==> src/rtl/dff_grant_sequencer.sv <==
// -----------------------------------------------------------------------------
// dff_grant_sequencer
//
// Two requesters share one WIDTH-bit capture register. The block arbitrates
// round-robin between them and pulses a one-cycle grant. It loads the winner's
// data into q. It then holds q valid for HOLD_CYCLES cycles before it
// arbitrates again.
//
// Ports
//   clk        in   single clock; all state changes on the rising edge
//   rst_n      in   synchronous active-low reset; overrides ena
//   ena        in   tile enable; low freezes every register
//   req[1:0]   in   level request per requester
//   d0, d1     in   WIDTH-bit data of requester 0 / 1
//   gnt[1:0]   out  registered one-hot grant pulse (one cycle), else 0
//   q          out  capture register
//   q_valid    out  high while q is held for its owner
//   owner      out  index of the requester whose data sits in q
//   busy       out  high in any state other than IDLE
//   q_par      out  even parity of q when DFF_SEQ_PARITY_EN is defined, else 0
//   state_dbg  out  current FSM state (IDLE=0, GRANT=1, HOLD=2) for checkers
//
// Handshake: req is a level and has no ready or acknowledge other than gnt.
// At an edge in IDLE, a nonzero req commits a grant. After that the capture
// always completes, even if req drops. A requester that keeps req high
// arbitrates again once the block returns to IDLE.
//
// Optional feature macro: DFF_SEQ_PARITY_EN builds the parity register.
// -----------------------------------------------------------------------------
module dff_grant_sequencer #(
  parameter int WIDTH       = 8,
  parameter int HOLD_CYCLES = 4
) (
  input  logic             clk,
  input  logic             rst_n,
  input  logic             ena,
  input  logic [1:0]       req,
  input  logic [WIDTH-1:0] d0,
  input  logic [WIDTH-1:0] d1,
  output logic [1:0]       gnt,
  output logic [WIDTH-1:0] q,
  output logic             q_valid,
  output logic             owner,
  output logic             busy,
  output logic             q_par,
  output logic [1:0]       state_dbg
);

  typedef enum logic [1:0] {
    IDLE  = 2'd0,
    GRANT = 2'd1,
    HOLD  = 2'd2
  } state_t;

  state_t           state, state_n;
  logic [7:0]       cnt, cnt_n;
  logic             last, last_n;
  logic [1:0]       gnt_n;
  logic [WIDTH-1:0] q_n;
  logic             q_valid_n;
  logic             owner_n;
  logic             win;
  logic [WIDTH-1:0] d_win;

  // During GRANT, last already holds the winner, so it selects the capture data.
  assign d_win = last ? d1 : d0;

  always_comb begin
    state_n   = state;
    cnt_n     = cnt;
    last_n    = last;
    gnt_n     = gnt;
    q_n       = q;
    q_valid_n = q_valid;
    owner_n   = owner;
    win       = 1'b0;
    case (state)
      IDLE: begin
        if (req != 2'b00) begin
          // On a tie, the requester that did not win last time goes first.
          win     = (req == 2'b11) ? ~last : req[1];
          state_n = GRANT;
          gnt_n   = win ? 2'b10 : 2'b01;
          last_n  = win;
        end
      end
      GRANT: begin
        state_n   = HOLD;
        q_n       = d_win;
        owner_n   = last;
        q_valid_n = 1'b1;
        cnt_n     = 8'(HOLD_CYCLES - 1);
        gnt_n     = 2'b00;
      end
      HOLD: begin
        if (cnt != 8'd0) begin
          cnt_n = cnt - 8'd1;
        end else begin
          state_n   = IDLE;
          q_valid_n = 1'b0;
        end
      end
      default: begin
        state_n = IDLE;
      end
    endcase
  end

  always_ff @(posedge clk) begin
    if (!rst_n) begin
      state   <= IDLE;
      cnt     <= 8'd0;
      last    <= 1'b1;
      gnt     <= 2'b00;
      q       <= '0;
      q_valid <= 1'b0;
      owner   <= 1'b0;
    end else if (ena) begin
      state   <= state_n;
      cnt     <= cnt_n;
      last    <= last_n;
      gnt     <= gnt_n;
      q       <= q_n;
      q_valid <= q_valid_n;
      owner   <= owner_n;
    end
  end

`ifdef DFF_SEQ_PARITY_EN
  logic q_par_r;
  // This register loads on the same edge as q, so it always equals ^q.
  always_ff @(posedge clk) begin
    if (!rst_n) begin
      q_par_r <= 1'b0;
    end else if (ena && state == GRANT) begin
      q_par_r <= ^d_win;
    end
  end
  assign q_par = q_par_r;
`else
  assign q_par = 1'b0;
`endif

  assign busy      = (state != IDLE);
  assign state_dbg = state;

endmodule
==> config.mk <==
export PLATFORM = ihp-sg13g2
export DESIGN_NAME = dff_grant_sequencer
export DESIGN_NICKNAME = d
export VERILOG_FILES = /design/src/rtl/dff_grant_sequencer.sv
export SDC_FILE = /design/constraint.sdc
export NUM_CORES = 1
export LEC_CHECK = 0
export ABC_AREA = 1
export BUFFER_PORTS_ARGS = -buffer_cell sg13g2_buf_2
export CAP_MARGIN = 15
export CORE_ASPECT_RATIO = 0.8
export CORE_MARGIN = 24
export CORE_UTILIZATION = 31
export CTS_CLUSTER_DIAMETER = 100
export DETAILED_ROUTE_END_ITERATION = 8
export PLACE_DENSITY_LB_ADDON = 0.2
export SETUP_SLACK_MARGIN = 0.2
export SYNTH_ARGS = -nofsm -noshare
export SYNTH_HDL_FRONTEND = slang
export SYNTH_SLANG_ARGS = --single-unit
==> constraint.sdc <==
create_clock -name clk -period 3 [get_ports clk]
set_input_delay 0.3 -clock clk [delete_from_list [all_inputs] [get_ports clk]]
set_output_delay 0.3 -clock clk [all_outputs]
set_load 0.02 [all_outputs]
# == Yosys cells after proc, flatten, opt, wreduce, memory -nomap -nowiden ==
# Cells that the tools add are included.
# totals
reg_bits,23
in_bits,21
output_inout_bits,16
wordCells,39
# classes
n_addsub,1
eq_ne,6
mux,12
bitwise,1
reduce_logical,12
# op_table
operator,n
8-bit two-way mux,2
8-bit one-hot mux with 2 select lines,1
3-bit AND reduction,5
2-bit two-way mux,4
2-bit nonzero test,4
8-bit nonzero test,1
"8-bit by 1-bit subtractor with 8-bit output, second input constant",1
"2-bit inequality test, second input constant",3
2-bit one-hot mux with 3 select lines,1
"2-bit == test, second input constant",2
2-bit one-hot mux with 2 select lines,1
"2-bit by 1-bit == test with 1-bit output, second input constant",1
2-bit logical NOT,1
1-bit two-way mux,2
1-bit one-hot mux with 2 select lines,1
2-bit AND reduction,1
1-bit inverter,1

# == Logic depth before layout (Yosys ltp) ==
# Gate-level depths: netlist (run 1).
# depth
depth_word,5
depth_mapped,9
ltp_nobuf,8

# == Least setup slack after synthesis (run 1) ==
# Ideal clock, no wire load.
# synth_path
path_type,register to register
startpoint,reg cnt[0]
endpoint,reg cnt[1]
setup_time_ns,0.119
t_arrival_ns,1.036
required_ns,2.881
path_slack_ns,1.845
stages_incl_launch_ff,10
path_buffers,1
synth_period_minus_slack_ns,1.155
cell_sequence,dfrbpq_1 -> nor2_2 -> nand3_1 -> nor3_2 -> nand3_1 -> nand3_1 -> buf_4 -> nand2_2 -> nand2_1 -> nor2b_2
# synth_between
elab_chain_cells,3
word_cells_on_any_way,6
classes_between,add/sub: 1; eq/ne: 1; mux: 2; reduce/logical: 2
# synth_lines
element,line,text
"start, declared",56,"logic [7:0] cnt, cnt_n;"
"start signal, assigned",120,cnt <= cnt_n;
8-bit by 1-bit subtractor with 8-bit output / 8-bit nonzero test (equally long branches),"97, 96",
8-bit two-way mux / 2-bit inequality test (equally long branches),--,
8-bit one-hot mux with 2 select lines / 3-bit AND reduction (equally long branches),--,
# Several ways; a longest one is shown, not always the timed one. The select of a mux whose other input is x is not followed.
# A chain may end at the register's enable or synchronous reset.

# == Worst setup path after layout (run 1) ==
# layout_path
startpoint,reg cnt[0]
endpoint,reg cnt[6]
# Same word-level chain as after synthesis.

==> results of run 1 <==
[routing by layer]
metal   up-vias  part of all wire, %  wire, microns  track usage (%)
Metal1      647                    -              -                -
Metal2      514                   52           2350             8.26
Metal3        8                   47           2120             6.21
Metal4        0                 0.49             22                0
Metal5        -                    0              0                0
[layout make-up]
cell class | count | area, sq um | area share, %
Sequential cell | 23 | 1130 | 39.3
Tie cell | 24 | 174 | 6.08
Timing Repair Buffer | 43 | 376 | 13.1
Clock inverter | 1 | 5.44 | 0.190
Inverter | 19 | 112 | 3.93
Clock buffer | 5 | 72.6 | 2.53
Multi-Input combinational cell | 112 | 998 | 34.8
[power by group]
group	switching [mW]	internal [mW]
sequential	0.00968	0.443
combinational	0.0693	0.0475
clock	0.0687	0.0625
total	0.148	0.553
[final timing paths]
| path | endpoint | depth (start not counted) |
|---|---|---|
| worst max-delay path | cnt[6]$_SDFFE_PN0P_ | 8 |
| worst min-delay path | q[0]$_SDFFE_PN0P_ | 3 |
| worst max register to register | cnt[6]$_SDFFE_PN0P_ | 8 |
| worst min register to register | gnt[1]$_SDFFE_PN0P_ | 2 |
[worst max-delay path, delay by kind of cell, from the launching register on]
family | cells | cell delay, ns
and+or+nand+nor | 8 | 1.08
DFF | 1 | 0.20
[cells by family after synthesis]
logic type | after synthesis | synth area share (%)
buffers and inverters | 28 | 8.53
AO/OA/AOI/OAI | 43 | 16.7
AND/OR/NAND/NOR | 67 | 24.7
flip-flops | 23 | 48.2
other | 2 | 0.621
XOR/XNOR | 2 | 1.24
[state kept, by name, indices dropped and copies added, names as in the netlist]
name       flops
q              8
gnt            2
state_dbg      2
q_valid        1
owner          1
last           1
cnt            8
[layout by cell type, fill, tap and decap left out]
cell             netlist  layout
sg13g2_a21oi_1        28      28
sg13g2_buf_1           6       8
sg13g2_buf_2           0      35
sg13g2_buf_4           3       5
sg13g2_dfrbpq_1       23      23
sg13g2_inv_1          16      17
sg13g2_inv_2           2       2
sg13g2_inv_4           1       1
sg13g2_nand2_1        27      27
sg13g2_nand2_2         1       1
sg13g2_nand2b_1        1       1
sg13g2_nand3_1        11      11
sg13g2_nand4_1         1       1
sg13g2_nor2_1          8       8
sg13g2_nor2_2          1       1
sg13g2_nor2b_1        10      10
sg13g2_nor2b_2         6       6
sg13g2_nor3_2          1       1
sg13g2_o21ai_1        15      15
sg13g2_tiehi           1      23
sg13g2_tielo           1       1
sg13g2_xnor2_1         2       2
==> impl_results.rst, run 1 <==
.. list-table::
   :header-rows: 1

   * - Metric
     - Value
   * - Status
     - finished clean
   * - Syn_area_per_cell
     - 14.2 sq um
   * - Number of cells in the design after placement
     - 221
   * - Most instantiated flip-flop cell in the synthesis netlist
     - sg13g2_dfrbpq_1
   * - Final antenna diode count
     - 0
   * - Worst endpoint required time
     - 3.07 ns
   * - Vias in the first global route
     - 1210
   * - Number of top-level pins
     - 37
   * - Transition at the pin with the smallest max-transition slack
     - 0.334 ns
   * - Part of the Yosys area used for sequential elements
     - 48.2%
   * - Chip width
     - 145 microns
   * - Worst reg2reg setup slack
     - between 1.5 and 2 ns
   * - Sum of negative setup slack
     - 0 ns
   * - Layout Utilization
     - about two fifths
   * - Total global routing overflow
     - 0
   * - Mean routed wirelength per cell
     - 19.8 microns
   * - FP Rows
     - 19
   * - Peak supply drop
     - 1580 uV
   * - First-pass GRT wire length
     - ~7300 microns
   * - Leakage component of the power
     - about 260 nW
   * - IO Port Bufs
     - 35
   * - Overall routing resource usage
     - under 10%
   * - Number of hold buffers added after cts
     - 0
   * - Worst slew slack as a fraction of its limit
     - 86.7%
   * - Place WS
     - 1.58 ns
   * - Detailed-router iteration count before antenna repair
     - 4
   * - Launch point of the worst hold path
     - rst_n
   * - Vias after detailed routing
     - between 1k and 1.5k
   * - Startpoint type of the worst setup path
     - register
   * - Mean number of vias per cell
     - roughly 5.1
   * - Final-report setup violation count
     - 0
   * - GPL Wtd Cong
     - 0.519
   * - DIE AREA
     - between 15000 and 20000 sq um
   * - Category of the worst setup path capture point
     - register
   * - Number of post-CTS setup repair buffers
     - 0
   * - Worst path slowest cell
     - sg13g2_dfrbpq_1
   * - Number of max-fanout violations in the final report
     - 0
   * - Fraction of layout instances using a drive strength above 1
     - a little under a quarter
   * - PnR Total Power
     - 0.701 mW
   * - Remaining design rule violation count
     - 0
   * - HPWL after detailed placement
     - 3640 microns
   * - Antenna-violating nets left
     - 0
   * - Ordered list of cells on the worst path
     - nor2_2 > nand3_1 > nor3_2 > nand3_1 > nand3_1 > nand2_2 > nand2_1 > nor2b_2
   * - Initial antenna violation count
     - 0
   * - Number of buffers created by CTS
     - 5
   * - Least setup slack across all paths after layout
     - 1.60 ns
   * - CTS resizes
     - 0
   * - Critical path's largest stage delay
     - 0.20 ns
   * - TritonCTS clock tree
     - done
   * - Class of the most critical setup path
     - reg -> reg
   * - Data arrival time of the critical path
     - around 1.5 ns
   * - Level count of the clock H-tree
     - 2
   * - Worst reg2reg startpoint
     - cnt[0]$_SDFFE_PN0P_
   * - Timing startpoint of the critical path
     - cnt[0]$_SDFFE_PN0P_
   * - Net count of the finished layout
     - between 200 and 250
   * - Layout-stage area growth over the synthesis result
     - 22.5%
   * - Largest buffer count on any clock path
     - 2
   * - Worst-Skew Late Latency
     - approximately 0.19 ns
   * - Max capacitance violation total
     - 0
   * - Clk slew on worst S/H paths
     - 0.05 ns
   * - Chip Height
     - between 100 and 150 microns
   * - Ratio of total power to cell area
     - 245 nW/um^2
   * - Final design instance area without fill
     - 2860 sq um
   * - Synthesis-stage register bit count
     - 23
   * - Final hold violation count
     - 0
   * - Cell count after synthesis
     - 165
   * - Syn Std Cell Area
     - 2340 sq um
   * - Ranking of synthesized cells by area
     - sg13g2_dfrbpq_1 48%, sg13g2_a21oi_1 11%, sg13g2_nand2_1 8.4%
   * - Initial Utilization
     - 33.6%
   * - Starting DRC count in detailed routing
     - 66
   * - Minimum clock period
     - ~1.4 ns
   * - Clock tree skew after final layout
     - 0.00374 ns
   * - Type of the tightest min-delay check
     - in -> reg
   * - Standard cell area after detailed placement
     - approximately 2800 sq um
   * - Cell Count, Final, Fillers Out
     - 227
   * - CP max FO
     - 8
   * - Part of the cycle the worst path needs
     - approximately 47%
   * - Warnings from Yosys
     - 1
   * - Largest area contributor in the synthesized netlist
     - sg13g2_dfrbpq_1
   * - Largest net degree at the start of global routing
     - 9
   * - Unrepaired setup endpoints after global routing
     - false
   * - CTS root buffer
     - sg13g2_buf_4
   * - Fraction of synthesized cell area taken by the top area cell type
     - 48.2%
   * - Number of clock sinks
     - 23
   * - Most frequently used cell type in the post-synthesis netlist
     - sg13g2_a21oi_1
   * - Worst path most repeated cell
     - sg13g2_nand3_1
   * - Number of pins exceeding their max-slew limit in the final report
     - 0
   * - Highest attainable clock frequency
     - 713 MHz
   * - Well Taps
     - 0
   * - Number of distinct library cell variants in the gate-level netlist after synthesis
     - 21
   * - Hold Worst Slack
     - 0.301 ns
   * - Core area
     - 6960 sq um
   * - Wire length after detailed routing
     - 4500 microns
   * - Most frequent cells after synthesis
     - 28 x sg13g2_a21oi_1, 27 x sg13g2_nand2_1, 23 x sg13g2_dfrbpq_1
   * - # fillers
     - 473
Note: power is estimated with default switching activity, not from simulation.
==> run 2: changes to the inputs <==
- clock period: 3 -> 1.2 ns (I/O delays scaled with it)
==> run 2 against run 1 <==
  * Maximum frequency up 33%
  * First-iteration DRC count down 47%
  * Clock power is 150% higher
  * Worst hold slack worse by 0.18 ns
  * Sequential share of layout area is 1.7 points lower
  * Count of clock-buffer cells in the layout stayed put
  * Sequential cell count unchanged
  * Critical path depth rose by 1
  * Critical path type unchanged
  * Highest routed layer unchanged
==> impl_results.rst, run 2 (synthesized netlist as in run 1, its figures left out) <==
.. list-table::
   :header-rows: 1

   * - Metric
     - Value
   * - Startpoint type of the worst setup path
     - register
   * - Multi-input gate area in the final layout
     - 1010 sq um (+1.1%)
   * - Chip width
     - 145 microns (unchanged)
   * - TritonCTS clock tree
     - done
   * - Storage cell area
     - 1130 sq um (+0.48%)
   * - FP Rows
     - 19 (unchanged)
   * - Largest net degree at the start of global routing
     - 9 (unchanged)
   * - Layout-stage area growth over the synthesis result
     - 28.7%
   * - Status
     - finished clean
   * - Registers with the most flip-flops
     - cnt: 8 flops, q: 8 flops
   * - HPWL after detailed placement
     - 3630 microns (-0.39%)
   * - NetSw
     - 0.371 mW (+150%)
   * - Overall routing resource usage
     - 3.49% (-0.071 points)
   * - Detailed-router iteration count before antenna repair
     - 4 (unchanged)
   * - Minimum clock period
     - 1.06 ns (-0.345 ns)
   * - Worst reg2reg setup slack
     - 0.14 ns (-1.45 ns)
   * - Worst endpoint required time
     - 1.28 ns (-1.79 ns)
   * - Most common library cell in the layout ignoring fill and taps
     - sg13g2_buf_2
   * - Worst path slowest cell
     - sg13g2_dfrbpq_2
   * - CTS root buffer
     - sg13g2_buf_4
   * - Worst slew slack as a fraction of its limit
     - 93.3% (+6.6 points)
   * - Initial Utilization
     - 33.6% (unchanged)
   * - Highest attainable clock frequency
     - 946 MHz (+33%)
   * - DIE AREA
     - 18200 sq um (unchanged)
   * - Initial antenna violation count
     - 0 (unchanged)
   * - Number of max-fanout violations in the final report
     - 0 (unchanged)
   * - Switching portion of total power
     - 20.8% (-0.25 points)
   * - Net count of the finished layout
     - 263 (+5.6%)
   * - Unrepaired setup endpoints after global routing
     - true
   * - Number of pins exceeding their max-slew limit in the final report
     - 0 (unchanged)
   * - Worst-Skew Late Latency
     - 0.19 ns (about the same)
   * - Standard cell area after detailed placement
     - 2850 sq um (+2.4%)
   * - Vias in the first global route
     - 1212 (+0.17%)
   * - Ratio of total power to cell area
     - 592 nW/um^2 (+140%)
   * - Max capacitance violation total
     - 0 (unchanged)
   * - Core area
     - 6960 sq um (unchanged)
   * - Sum of negative setup slack
     - 0 ns (unchanged)
   * - Category of the worst setup path capture point
     - register
   * - Chip Height
     - 126 microns (unchanged)
   * - Worst path most repeated cell
     - sg13g2_nand3_1
   * - Clk slew on worst S/H paths
     - 0.04 ns (about the same)
   * - # fillers
     - 454 (-4.0%)
   * - Mean routed wirelength per cell
     - 18.7 microns (-5.8%)
   * - Type of the tightest min-delay check
     - in -> reg
   * - Vias after detailed routing
     - 1164 (-0.43%)
   * - Class of the most critical setup path
     - reg -> reg
   * - Proportion of power drawn by combinational gates
     - 18.4% (+1.7 points)
   * - Internal Pwr Total
     - 1.41 mW (+160%)
   * - Total global routing overflow
     - 0 (unchanged)
   * - Number of buffers created by CTS
     - 5 (unchanged)
   * - Remaining design rule violation count
     - 0 (unchanged)
   * - Fraction of layout instances using a drive strength above 1
     - 25.7% (+2.8 points)
   * - Final hold violation count
     - 0 (unchanged)
   * - Wire length after detailed routing
     - 4500 microns (about the same)
   * - CP max FO
     - 7 (-1)
   * - Ordered list of cells on the worst path
     - nor2_2 > nand3_1 > nor3_2 > nand3_1 > nand3_1 > buf_2 > nand3_1 > nand2_1 > nor2b_2
   * - Critical path's largest stage delay
     - 0.19 ns (about the same)
   * - Starting DRC count in detailed routing
     - 35 (-47%)
   * - Level count of the clock H-tree
     - 2 (unchanged)
   * - Final design instance area without fill
     - 3010 sq um (+5.1%)
   * - GPL Wtd Cong
     - 0.504 (-2.9%)
   * - Leakage component of the power
     - 257 nW (-1.8%)
   * - Antenna-violating nets left
     - 0 (unchanged)
   * - Number of clock sinks
     - 23 (unchanged)
   * - Data arrival time of the critical path
     - 1.14 ns (-0.33 ns)
   * - Part of the cycle the worst path needs
     - 88.1% (+41 points)
   * - Number of top-level pins
     - 37 (unchanged)
   * - Clock power frac
     - 18.0% (-0.8 points)
   * - Clock tree skew after final layout
     - 0.00233 ns (-0.00141 ns)
   * - Well Taps
     - 0 (unchanged)
   * - Sequential cell fraction of total power
     - 63.6% (-1.0 points)
   * - Highest-count cells in the layout ignoring fill and taps
     - 37 x sg13g2_buf_2, 28 x sg13g2_a21oi_1, 25 x sg13g2_nand2_1
   * - Number of hold buffers added after cts
     - 0 (unchanged)
   * - IO Port Bufs
     - 35 (unchanged)
   * - Largest buffer count on any clock path
     - 2 (unchanged)
   * - First-pass GRT wire length
     - 7120 microns (-2.8%)
   * - Transition at the pin with the smallest max-transition slack
     - 0.168 ns (-0.166 ns)
   * - Mean number of vias per cell
     - 4.83 (-6.2%)
   * - Peak supply drop
     - 6590 uV (+320%)
   * - Final-report setup violation count
     - 0 (unchanged)
   * - Final antenna diode count
     - 0 (unchanged)
run 2: cell count changes in the layout (fill, tap and decap cells not counted):
cell and change:
sg13g2_nor2_1 -1, sg13g2_nor2_2 +1, sg13g2_nand2_1 -2, sg13g2_buf_4 +1, sg13g2_dfrbpq_2 +3, sg13g2_buf_8 +1, sg13g2_buf_1 +10, sg13g2_buf_2 +2
sg13g2_dfrbpq_1 -3, sg13g2_nand2_2 +2
run 2: final cells by class:
cell class	count	share of cell area, %
Clock buffer	5	2.41
Clock inverter	1	0.181
Inverter	19	3.74
Multi-Input combinational cell	112	33.5
Sequential cell	23	37.6
Tie cell	24	5.79
Timing Repair Buffer	57	16.8
run 2: timing repair:
action | 4_1_cts | 5_1_grt
endpoints found under the setup margin | 16 | 21
gates resized for setup | 6 | 5
pin swaps | 0 | 2
setup buffers | 3 | 2
run 2: power groups by stage:
stage / clock, mW / combinational (mW) / sequential (mW)
3_3_place_gp: 0 / 0.311 / 1.15
3_5_place_dp: 0 / 0.310 / 1.15
4_1_cts: 0.341 / 0.317 / 1.13
5_1_grt: 0.369 / 0.370 / 1.14
6_report: 0.321 / 0.327 / 1.13
2_1_floorplan: 0 / 0.195 / 1.16
run 2: worst paths after layout:
kind / start / end / depth (start not counted)
hold / removal: rst_n / q[7]$_SDFFE_PN0P_ / 3
setup reg to reg: cnt[0]$_SDFFE_PN0P_ / cnt[1]$_SDFFE_PN0P_ / 9
setup / recovery: cnt[0]$_SDFFE_PN0P_ / cnt[1]$_SDFFE_PN0P_ / 9
hold reg to reg: gnt[0]$_SDFFE_PN0P_ / gnt[0]$_SDFFE_PN0P_ / 2
run 2: per-stage QoR:
stage | instances | util (%) | power [mW] | worst slack, ns | hold WS, ns
3_5_place_dp | 230 | 41.0 | 1.46 | 0.0875 | 0.294
4_1_cts | 239 | 42.6 | 1.79 | 0.143 | 0.123
6_report | 241 | 43.2 | 1.78 | 0.143 | 0.125
2_1_floorplan | 187 | - | 1.35 | 0.0488 | 0.269
5_1_grt | 241 | 43.2 | 1.88 | 0.0374 | 0.133
3_3_place_gp | 230 | 41.0 | 1.46 | 0.106 | 0.293
run 2: worst max-delay path: cells and delay by family, from the launching register on:
kind,cells,cell delay [ns]
DFF,1,0.19
and+or+nand+nor,8,0.63
buffers and inverters,1,0.12
run 2: layer usage:
layer | routed length [microns] | GRT usage [%] | part of all wire (%)
Metal4 | 9 | 0 | 0.20
Metal2 | 2480 | 8.06 | 55
Metal3 | 2010 | 6.11 | 45
Metal5 | 0 | 0 | 0
==> run 3: changes to the inputs <==
- REMOVE_ABC_BUFFERS: unset -> 1
==> run 3 against run 2 <==
  * Maximum frequency increased by 2.3%
  * Wire length decreased by 0.49%
  * Sequential power about the same
  * Total power about the same
  * Highest routed layer unchanged
  * Largest cell class unchanged
==> impl_results.rst, run 3 (synthesized netlist as in run 1, its figures left out) <==
.. list-table::
   :header-rows: 1

   * - Metric
     - Value
   * - Status
     - finished clean
   * - Metal3 wire len
     - 2160 microns (+7.4%)
   * - Class of the most critical setup path
     - reg -> reg
   * - Max capacitance violation total
     - 0 (unchanged)
   * - Proportion of power drawn by combinational gates
     - 18.6% (+0.2 points)
   * - TritonCTS clock tree
     - done
   * - FP Rows
     - 19 (unchanged)
   * - Number of top-level pins
     - 37 (unchanged)
   * - Registers with the most flip-flops
     - cnt: 8 flops, q: 8 flops
   * - Layout-stage area growth over the synthesis result
     - 29.2%
   * - Starting DRC count in detailed routing
     - 59 (+69%)
   * - Total global routing overflow
     - 0 (unchanged)
   * - Chip Height
     - 126 microns (unchanged)
   * - Most Used Layer, Global Route
     - Metal2
   * - Startpoint type of the worst setup path
     - register
   * - Mean routed wirelength per cell
     - 18.6 microns (-0.49%)
   * - Remaining design rule violation count
     - 0 (unchanged)
   * - Leakage component of the power
     - 258 nW (+0.15%)
   * - Minimum clock period
     - 1.03 ns (-0.0235 ns)
   * - Initial Utilization
     - 33.6% (unchanged)
   * - CP max FO
     - 7 (unchanged)
   * - NetSw
     - 0.369 mW (-0.61%)
   * - Worst-Skew Late Latency
     - 0.19 ns (about the same)
   * - Standard cell area after detailed placement
     - 2850 sq um (-0.19%)
   * - CTS root buffer
     - sg13g2_buf_4
   * - Internal Pwr Total
     - 1.41 mW (+0.24%)
   * - Net count of the finished layout
     - 263 (unchanged)
   * - Vias after detailed routing
     - 1155 (-0.77%)
   * - Highest attainable clock frequency
     - 967 MHz (+2.3%)
   * - Vias in the first global route
     - 1277 (+5.4%)
   * - # fillers
     - 449 (-1.1%)
   * - Metal4 demand-to-capacity share in global routing
     - 0% (unchanged)
   * - Well Taps
     - 0 (unchanged)
   * - Number of pins exceeding their max-slew limit in the final report
     - 0 (unchanged)
   * - Category of the worst setup path capture point
     - register
   * - Highest-count cells in the layout ignoring fill and taps
     - 40 x sg13g2_buf_2, 27 x sg13g2_a21oi_1, 25 x sg13g2_nand2_1
   * - Data arrival time of the critical path
     - 1.11 ns (-0.03 ns)
   * - Layout Utilization
     - 43.4% (+0.16 points)
   * - Wl on Metal2
     - 2280 microns (-8.2%)
   * - HPWL after detailed placement
     - 3570 microns (-1.6%)
   * - Overall routing resource usage
     - 3.50% (+0.011 points)
   * - Switching portion of total power
     - 20.7% (-0.14 points)
   * - Level count of the clock H-tree
     - 2 (unchanged)
   * - Metal4 routed WL
     - 42 microns (+370%)
   * - Peak supply drop
     - 7970 uV (+21%)
   * - Number of max-fanout violations in the final report
     - 0 (unchanged)
   * - Clock power frac
     - 17.8% (-0.2 points)
   * - Fraction of layout instances using a drive strength above 1
     - 27.4% (+1.7 points)
   * - Number of clock sinks
     - 23 (unchanged)
   * - Wire length after detailed routing
     - 4470 microns (-0.49%)
   * - Initial antenna violation count
     - 0 (unchanged)
   * - GPL Wtd Cong
     - 0.503 (-0.26%)
   * - Number of buffers created by CTS
     - 5 (unchanged)
   * - Metal2 track utilization from global routing
     - 7.63% (-0.43 points)
   * - Most common library cell in the layout ignoring fill and taps
     - sg13g2_buf_2
   * - Worst endpoint required time
     - 1.28 ns (about the same)
   * - Transition at the pin with the smallest max-transition slack
     - 0.163 ns (-0.00542 ns)
   * - DIE AREA
     - 18200 sq um (unchanged)
   * - IO Port Bufs
     - 35 (unchanged)
   * - Ratio of total power to cell area
     - 590 nW/um^2 (-0.30%)
   * - Final hold violation count
     - 0 (unchanged)
   * - Final antenna diode count
     - 0 (unchanged)
   * - Worst slew slack as a fraction of its limit
     - 93.5% (+0.22 points)
   * - Part of the cycle the worst path needs
     - 86.1% (-2.0 points)
   * - Sequential cell fraction of total power
     - 63.6% (about the same)
   * - Final design instance area without fill
     - 3020 sq um (+0.36%)
   * - Mean number of vias per cell
     - 4.79 (-0.77%)
   * - Hold Worst Slack
     - 0.150 ns (+0.0246 ns)
   * - Largest net degree at the start of global routing
     - 9 (unchanged)
   * - Number of cells in the design after placement
     - 229 (-0.43%)
   * - Least setup slack across all paths after layout
     - 0.166 ns (+0.0235 ns)
   * - Chip width
     - 145 microns (unchanged)
   * - Core area
     - 6960 sq um (unchanged)
   * - Metal3 layer usage reported by global route
     - 6.47% (+0.36 points)
   * - Unrepaired setup endpoints after global routing
     - true
   * - Final-report setup violation count
     - 0 (unchanged)
   * - Type of the tightest min-delay check
     - in -> reg
   * - Clk slew on worst S/H paths
     - 0.05 ns (about the same)
   * - Clock tree skew after final layout
     - 0.00391 ns (+0.00158 ns)
   * - PnR Total Power
     - 1.78 mW (about the same)
   * - Cell Count, Final, Fillers Out
     - 241 (unchanged)
   * - Detailed-router iteration count before antenna repair
     - 4 (unchanged)
   * - First-pass GRT wire length
     - 7300 microns (+2.5%)
   * - Largest buffer count on any clock path
     - 2 (unchanged)
   * - Place WS
     - 0.133 ns (+0.0458 ns)
   * - Sum of negative setup slack
     - 0 ns (unchanged)
   * - Antenna-violating nets left
     - 0 (unchanged)
[run 3: what timing repair did]
action                     in CTS  in global routing
resized for setup               6                  9
pin swaps                       0                  1
setup endpoints to repair      16                 18
hold buffers                    0                  0
setup buffers                   2                  4
[run 3: path summary, 6_finish.rpt]
kind                                           start                   end  slack [ns]  cells past startpoint
worst max-delay path             cnt[0]$_SDFFE_PN0P_   cnt[4]$_SDFFE_PN0P_        0.17                      9
worst min-delay path                           d1[3]     q[3]$_SDFFE_PN0P_        0.15                      3
worst max register to register   cnt[0]$_SDFFE_PN0P_   cnt[4]$_SDFFE_PN0P_        0.17                      9
worst min register to register  q_valid$_SDFFE_PN0P_  q_valid$_SDFFE_PN0P_        0.30                      2
[run 3: power by group through the flow]
stage | clock (mW) | sequential, mW | combinational (mW)
floorplan | 0 | 1.16 | 0.173
global placement | 0 | 1.15 | 0.310
detailed placement | 0 | 1.15 | 0.309
CTS | 0.341 | 1.13 | 0.315
global route | 0.370 | 1.14 | 0.378
finish | 0.318 | 1.13 | 0.331
[run 3: metal layers]
| layer | part of all wire (%) | up-vias |
|---|---|---|
| Metal3 | 48 | 8 |
| Metal4 | 0.94 | 0 |
| Metal2 | 51 | 467 |
| Metal1 | - | 680 |
| Metal5 | 0 | - |
[run 3: critical path, cell delays in order, from the launching register on]
cell and delay (ns):
sg13g2_dfrbpq_2 0.19, sg13g2_nor2_2 0.06, sg13g2_nand3_1 0.10, sg13g2_nor3_2 0.10, sg13g2_nand3_1 0.10, sg13g2_nand3_1 0.08, sg13g2_buf_2 0.12, sg13g2_nand3_1 0.09
sg13g2_nand2_1 0.05, sg13g2_nor2b_2 0.03
[run 3: layout make-up]
class | instances | area (sq um) | share of cell area [%]
Clock buffer | 5 | 72.6 | 2.40
Multi-Input combinational cell | 112 | 1010 | 33.6
Clock inverter | 1 | 5.44 | 0.180
Sequential cell | 23 | 1130 | 37.5
Timing Repair Buffer | 57 | 510 | 16.9
Inverter | 19 | 112 | 3.72
Tie cell | 24 | 174 | 5.77
